==> src/rtl/box_fill_engine_if.sv <==
// Request/status and frame-buffer write-port signals of the box fill engine.
// The master side is the star-detection controller plus the memory; the engine uses the slave side.
interface box_fill_engine_if #(
  parameter int X_SZ    = 3,
  parameter int Y_SZ    = 3,
  parameter int COL_SZ  = 3,
  parameter int ADDR_SZ = 6,
  parameter int CNT_SZ  = 7
);
  logic                go;
  logic [X_SZ-1:0]     x0;
  logic [X_SZ-1:0]     x1;
  logic [Y_SZ-1:0]     y0;
  logic [Y_SZ-1:0]     y1;
  logic [COL_SZ-1:0]   fill_col;
  logic                mem_ready;
  logic                abort;
  logic [ADDR_SZ-1:0]  addr_out;
  logic [COL_SZ-1:0]   col_out;
  logic                wr_en;
  logic                busy;
  logic                done;
  logic                err;
  logic                aborted;
  logic [CNT_SZ-1:0]   pix_count;

  modport master (
    output go, x0, x1, y0, y1, fill_col, mem_ready, abort,
    input  addr_out, col_out, wr_en, busy, done, err, aborted, pix_count
  );

  modport slave (
    input  go, x0, x1, y0, y1, fill_col, mem_ready, abort,
    output addr_out, col_out, wr_en, busy, done, err, aborted, pix_count
  );
endinterface

==> src/rtl/box_fill_engine.sv <==
// Rectangle fill engine: writes a latched colour to every pixel of a normalised,
// bounds-checked box in a row-major frame buffer, one pixel per accepted write.
//
// state | meaning
// IDLE  | waiting for go; box, colour and status latched on go
// WRITE | presenting one pixel write per cycle until last accept or abort
// DONE  | one-cycle done pulse, then back to IDLE
module box_fill_engine #(
  parameter int X_SZ    = 3,
  parameter int Y_SZ    = 3,
  parameter int COL_SZ  = 3,
  parameter int IMG_W   = 6,
  parameter int IMG_H   = 6,
  parameter int ADDR_SZ = 6,
  parameter int CNT_SZ  = 7
) (
  input  logic              clk,
  input  logic              resetn,
  box_fill_engine_if.slave  bus
);
  localparam logic [31:0] IMG_W_U = IMG_W;
  localparam logic [31:0] IMG_H_U = IMG_H;

  typedef enum logic [1:0] {IDLE, WRITE, DONE} state_t;

  state_t              state;
  state_t              state_nxt;
  logic [X_SZ-1:0]     xl, xr, xc;
  logic [Y_SZ-1:0]     yt, yb, yc;
  logic [COL_SZ-1:0]   col;
  logic [CNT_SZ-1:0]   pix_count;
  logic                err;
  logic                aborted;

  logic [X_SZ-1:0]     xl_n, xr_n;
  logic [Y_SZ-1:0]     yt_n, yb_n;
  logic                oob;
  logic                accept;
  logic                last;

  always_comb begin
    xl_n   = (bus.x0 <= bus.x1) ? bus.x0 : bus.x1;
    xr_n   = (bus.x0 <= bus.x1) ? bus.x1 : bus.x0;
    yt_n   = (bus.y0 <= bus.y1) ? bus.y0 : bus.y1;
    yb_n   = (bus.y0 <= bus.y1) ? bus.y1 : bus.y0;
    oob    = (32'(xr_n) >= IMG_W_U) || (32'(yb_n) >= IMG_H_U);
    // abort wins over a simultaneous accept, so the presented write is dropped
    accept = (state == WRITE) && bus.mem_ready && !bus.abort;
    last   = (xc == xr) && (yc == yb);
  end

  always_ff @(posedge clk or negedge resetn) begin
    if (!resetn) state <= IDLE;
    else         state <= state_nxt;
  end

  always_comb begin
    state_nxt = state;
    case (state)
      IDLE:  if (bus.go) state_nxt = oob ? DONE : WRITE;
      WRITE: if (bus.abort || (accept && last)) state_nxt = DONE;
      DONE:  state_nxt = IDLE;
      default: state_nxt = IDLE;
    endcase
  end

  always_ff @(posedge clk or negedge resetn) begin
    if (!resetn) begin
      xl        <= '0;
      xr        <= '0;
      xc        <= '0;
      yt        <= '0;
      yb        <= '0;
      yc        <= '0;
      col       <= '0;
      pix_count <= '0;
      err       <= 1'b0;
      aborted   <= 1'b0;
    end else begin
      if (state == IDLE && bus.go) begin
        xl        <= xl_n;
        xr        <= xr_n;
        yt        <= yt_n;
        yb        <= yb_n;
        xc        <= xl_n;
        yc        <= yt_n;
        col       <= bus.fill_col;
        pix_count <= '0;
        err       <= oob;
        aborted   <= 1'b0;
      end else if (state == WRITE) begin
        if (bus.abort) begin
          aborted <= 1'b1;
        end else if (accept) begin
          pix_count <= pix_count + 1'b1;
          if (xc != xr) begin
            xc <= xc + 1'b1;
          end else if (yc != yb) begin
            xc <= xl;
            yc <= yc + 1'b1;
          end
        end
      end
    end
  end

  assign bus.wr_en     = (state == WRITE);
  assign bus.busy      = (state == WRITE);
  assign bus.done      = (state == DONE);
  assign bus.addr_out  = ADDR_SZ'(yc) * ADDR_SZ'(IMG_W) + ADDR_SZ'(xc);
  assign bus.col_out   = col;
  assign bus.err       = err;
  assign bus.aborted   = aborted;
  assign bus.pix_count = pix_count;
endmodule

==> src/flat_wrapper.sv <==
// flat-port wrapper written by rule: the top's interface ports become plain ports
module box_fill_engine_flat 
#(
  parameter int X_SZ    = 3,
  parameter int Y_SZ    = 3,
  parameter int COL_SZ  = 3,
  parameter int IMG_W   = 6,
  parameter int IMG_H   = 6,
  parameter int ADDR_SZ = 6,
  parameter int CNT_SZ  = 7
)
  (clk, resetn, bus_go, bus_x0, bus_x1, bus_y0, bus_y1, bus_fill_col, bus_mem_ready, bus_abort, bus_addr_out, bus_col_out, bus_wr_en, bus_busy, bus_done, bus_err, bus_aborted, bus_pix_count);
  box_fill_engine_if #(.X_SZ(X_SZ), .Y_SZ(Y_SZ), .COL_SZ(COL_SZ), .ADDR_SZ(ADDR_SZ), .CNT_SZ(CNT_SZ)) bus_i ();
  input  logic clk;
  input  logic resetn;
  input wire logic [$bits(bus_i.go)-1:0] bus_go;
  input wire logic [$bits(bus_i.x0)-1:0] bus_x0;
  input wire logic [$bits(bus_i.x1)-1:0] bus_x1;
  input wire logic [$bits(bus_i.y0)-1:0] bus_y0;
  input wire logic [$bits(bus_i.y1)-1:0] bus_y1;
  input wire logic [$bits(bus_i.fill_col)-1:0] bus_fill_col;
  input wire logic [$bits(bus_i.mem_ready)-1:0] bus_mem_ready;
  input wire logic [$bits(bus_i.abort)-1:0] bus_abort;
  output wire logic [$bits(bus_i.addr_out)-1:0] bus_addr_out;
  output wire logic [$bits(bus_i.col_out)-1:0] bus_col_out;
  output wire logic [$bits(bus_i.wr_en)-1:0] bus_wr_en;
  output wire logic [$bits(bus_i.busy)-1:0] bus_busy;
  output wire logic [$bits(bus_i.done)-1:0] bus_done;
  output wire logic [$bits(bus_i.err)-1:0] bus_err;
  output wire logic [$bits(bus_i.aborted)-1:0] bus_aborted;
  output wire logic [$bits(bus_i.pix_count)-1:0] bus_pix_count;
  assign bus_i.go = bus_go;
  assign bus_i.x0 = bus_x0;
  assign bus_i.x1 = bus_x1;
  assign bus_i.y0 = bus_y0;
  assign bus_i.y1 = bus_y1;
  assign bus_i.fill_col = bus_fill_col;
  assign bus_i.mem_ready = bus_mem_ready;
  assign bus_i.abort = bus_abort;
  assign bus_addr_out = bus_i.addr_out;
  assign bus_col_out = bus_i.col_out;
  assign bus_wr_en = bus_i.wr_en;
  assign bus_busy = bus_i.busy;
  assign bus_done = bus_i.done;
  assign bus_err = bus_i.err;
  assign bus_aborted = bus_i.aborted;
  assign bus_pix_count = bus_i.pix_count;
  box_fill_engine #(.X_SZ(X_SZ), .Y_SZ(Y_SZ), .COL_SZ(COL_SZ), .IMG_W(IMG_W), .IMG_H(IMG_H), .ADDR_SZ(ADDR_SZ), .CNT_SZ(CNT_SZ)) u_core (.clk(clk), .resetn(resetn), .bus(bus_i));
endmodule
==> config.mk <==
export PLATFORM = ihp-sg13g2
export DESIGN_NAME = box_fill_engine_flat
export DESIGN_NICKNAME = d
export VERILOG_FILES = /design/src/rtl/box_fill_engine_if.sv /design/src/rtl/box_fill_engine.sv /design/src/flat_wrapper.sv
export SDC_FILE = /design/constraint.sdc
export NUM_CORES = 1
export LEC_CHECK = 0
export ABC_AREA = 1
export ABC_CLOCK_PERIOD_IN_PS = 1100
export BUFFER_PORTS_ARGS = -buffer_cell sg13g2_buf_2
export CELL_PAD_IN_SITES_DETAIL_PLACEMENT = 0
export CELL_PAD_IN_SITES_GLOBAL_PLACEMENT = 1
export CORE_ASPECT_RATIO = 1.25
export CORE_UTILIZATION = 38
export CTS_CLUSTER_DIAMETER = 120
export CTS_CLUSTER_SIZE = 8
export DETAILED_ROUTE_END_ITERATION = 6
export PLACE_DENSITY = 0.87
export SLEW_MARGIN = 30
export SYNTH_ARGS = -nofsm -noshare
export SYNTH_HDL_FRONTEND = slang
export SYNTH_SLANG_ARGS = --single-unit
==> constraint.sdc <==
create_clock -name clk -period 1.1 [get_ports clk]
set_clock_uncertainty 0.15 [all_clocks]
set_input_delay 0.22 -clock clk [delete_from_list [all_inputs] [get_ports clk]]
set_output_delay 0.22 -clock clk [all_outputs]
set_load 0.1 [all_outputs]
==> metrics <==
Final nets=~370; # setup viols final=22; GRT overflow=0; routability cong.=0.473; total negative slack=-4.61 ns; Metal3 wire length=roughly 2400 um; Metal4 wire len=243 um; Die ar.=about 16000 um^2; final core occ=58.5%; ANT nets after route=0; final wirelength=just over 7000 um; pin count of the biggest net entering global routing=9; Tmin final=1.58 ns; Final Cycle Share=144%; post-synthesis register bit count=29; crit path setup slack, layout=-0.485 ns; insertion delay to the later sink of the worst-skew pair=approximately 0.22 ns; post-route insts no fill=357; number of diodes=0; Hold Crit Depth=2; H-tree Lvls=3; violations in the final reports=negative setup slack; drc violations=0; Filler Cell Count=approximately 460; top post-synthesis cells by count=nand2_1, dfrbpq_1, inv_1; Worst-path clk slew=about 0.040 ns; fmax=631 MHz; ys flop type=dfrbpq_1; worst reg2reg path depth=11; routed wire length per instance=just under 20 um; Mean Syn Cell Area=around 14 um^2; number of global-route vias before repair=around 1800; CTS Buf Count=9; PortBufs=40; initial core utilization=38.8%; Final Hold Viols=0; initial antenna violation count=0; CTS tree=done; worst min path class=in2reg; synth top area cells=dfrbpq_1, nand2_1, xnor2_1; P_leak=approximately 260 nW; Placed Cells incl. Taps=between 300 and 400; Die Ht=roughly 140 um; Area Growth Syn to Fin=50.9%; crit path DAT=between 1 and 1.5 ns; CP endpoint kind=output port; io pins=41; top-area cell type share of the netlist area=43.5%; Worst EP required=~0.73 ns; Core Box Area=roughly 8400 um^2; sequential-to-total area share from yosys stat=43.5%; Worst Tran Pin Value=approximately 0.23 ns; largest area contributor in the netlist=dfrbpq_1; Post-Syn Area=roughly 3300 um^2; Slew headroom=~91%; Sink Count=29; Die W=roughly 120 um; synthesized net count=between 200 and 300; status=finished with violations; DP Area=about 4100 um^2; Longest Clk Path Bufs=2; Tot GR Track Use=under 10%; Worst Setup Start Kind=register; PD cells=~1400 nW/um^2; Cells after Synth=230; Warnings, synthesis=1; RSZ-0062 raised after global routing=true; via/cell ratio=a little over 5; Max Cap Viol=0; ratio of cells with drive above 1 in the final layout=a little under two fifths; DRT Metal2 WL=4430 um; total power draw=7.13 mW; Peak supply drop=about 17 mV; fin. max-slew vios=0; n_taps=0; Crit Path Class=reg2out; CP Max Fanout=8; # rows=27; Netlist cell types=28; final instance area=4930 um^2; total iterations of the first detailed-routing run=4; Initial DRC Count=88; max-fanout violation count=0; top-count cell post-synth=nand2_1; Post-DP HPWL=around 5000 um; Root Driver=buf_4; first-pass GRT wire length=roughly 11000 um; vias=1804
-- through the flow --
stage,hold WS [ns],worst slack (ns)
final,0.0428,-0.485
after floorplan,0.123,-0.730
after detailed placement,0.130,-0.249
after global routing,0.0203,-0.593
after global placement,0.132,-0.188
after CTS,0.0356,-0.439
-- cell type report --
type	instances	area [um^2]	area share, %
timing repair buffer	118	1460	29.6
sequential	29	1440	29.1
multi-input combinational	171	1700	34.5
inverter	23	158	3.20
clock inverter	3	16.3	0.331
clock buffer	13	160	3.24
-- sequential cells by signal (all words and copies together) (netlist names), 2 cells and up --
signal,cells
u_core.bus.pix_count,7
u_core.bus.col_out,3
u_core.xc,3
u_core.xl,3
u_core.xr,3
u_core.yb,3
u_core.yc,3
u_core.state,2
-- where the power goes --
part / internal [mW] / total [mW] / switching, mW
combinational: 2.02 / 4.39 / 2.37
sequential: 1.95 / 2.11 / 0.153
clock: 0.348 / 0.634 / 0.286
-- what timing repair did --
item	4_1_cts	5_1_grt
hold buffers	0	0
endpoints found under the hold margin	0	0
setup endpoints to repair	17	30
pin swaps	8	24
resized for setup	27	51
setup buffers	7	17
-- worst max-delay path: stages (launching register included) --
cell	delay, ns
dfrbpq_2	0.19
buf_1	0.08
buf_8	0.09
nand3_1	0.09
nor2b_2	0.12
buf_2	0.08
a21oi_1	0.08
o21ai_1	0.08
buf_2	0.10
buf_16	0.09
-- cell usage in the layout, fill, tap and decap left out, types with 5 or more instances in the layout --
master    synthesis  routed
nor2_1           20      14
a21oi_2           2       5
xnor2_1          13      13
inv_1            21      20
o21ai_1          18      18
nor2b_1           8       5
dfrbpq_1         29      21
dfrbpq_2          0       8
buf_4             2       9
nor2_2            1       7
nor2b_2           2       5
nand2_1          49      39
buf_8             1      20
buf_1             2      50
a21oi_1          14      11
buf_2             1      47
nand3_1          14      14
nand2b_1          8       8
nand2_2           5      15
buf_16            1       5
-- kinds of logic after synthesis --
logic type,synth area share (%)
buffers and inverters,7.67
AO/OA/AOI/OAI,11.5
flip-flops,43.5
AND/OR/NAND/NOR,29.0
XOR/XNOR,6.67
multiplexers,1.67
-- per-layer routing --
metal   share of wire, %  up-vias  global-route usage [%]
Metal5                 0        -                       0
Metal4               3.4        0                   0.173
Metal3                34       28                    8.11
Metal2                62      766                    16.7
Metal1                 -     1010                       -
-- path summary, 6_finish.rpt --
path / from / end / slack [ns]
worst max-delay path: u_core.yc[1] / bus_addr_out[4] / -0.48
worst min-delay path: bus_fill_col[0] / u_core.bus.col_out[0] / 0.04
worst max register to register: u_core.yc[0] / u_core.state[1] / -0.37
worst min register to register: u_core.bus.err / u_core.bus.err / 0.14
max in group asynchronous: resetn / u_core.xc[1] / 0.50
min in group asynchronous: resetn / u_core.bus.aborted / 0.09
Power figures use the tool's default switching activity.
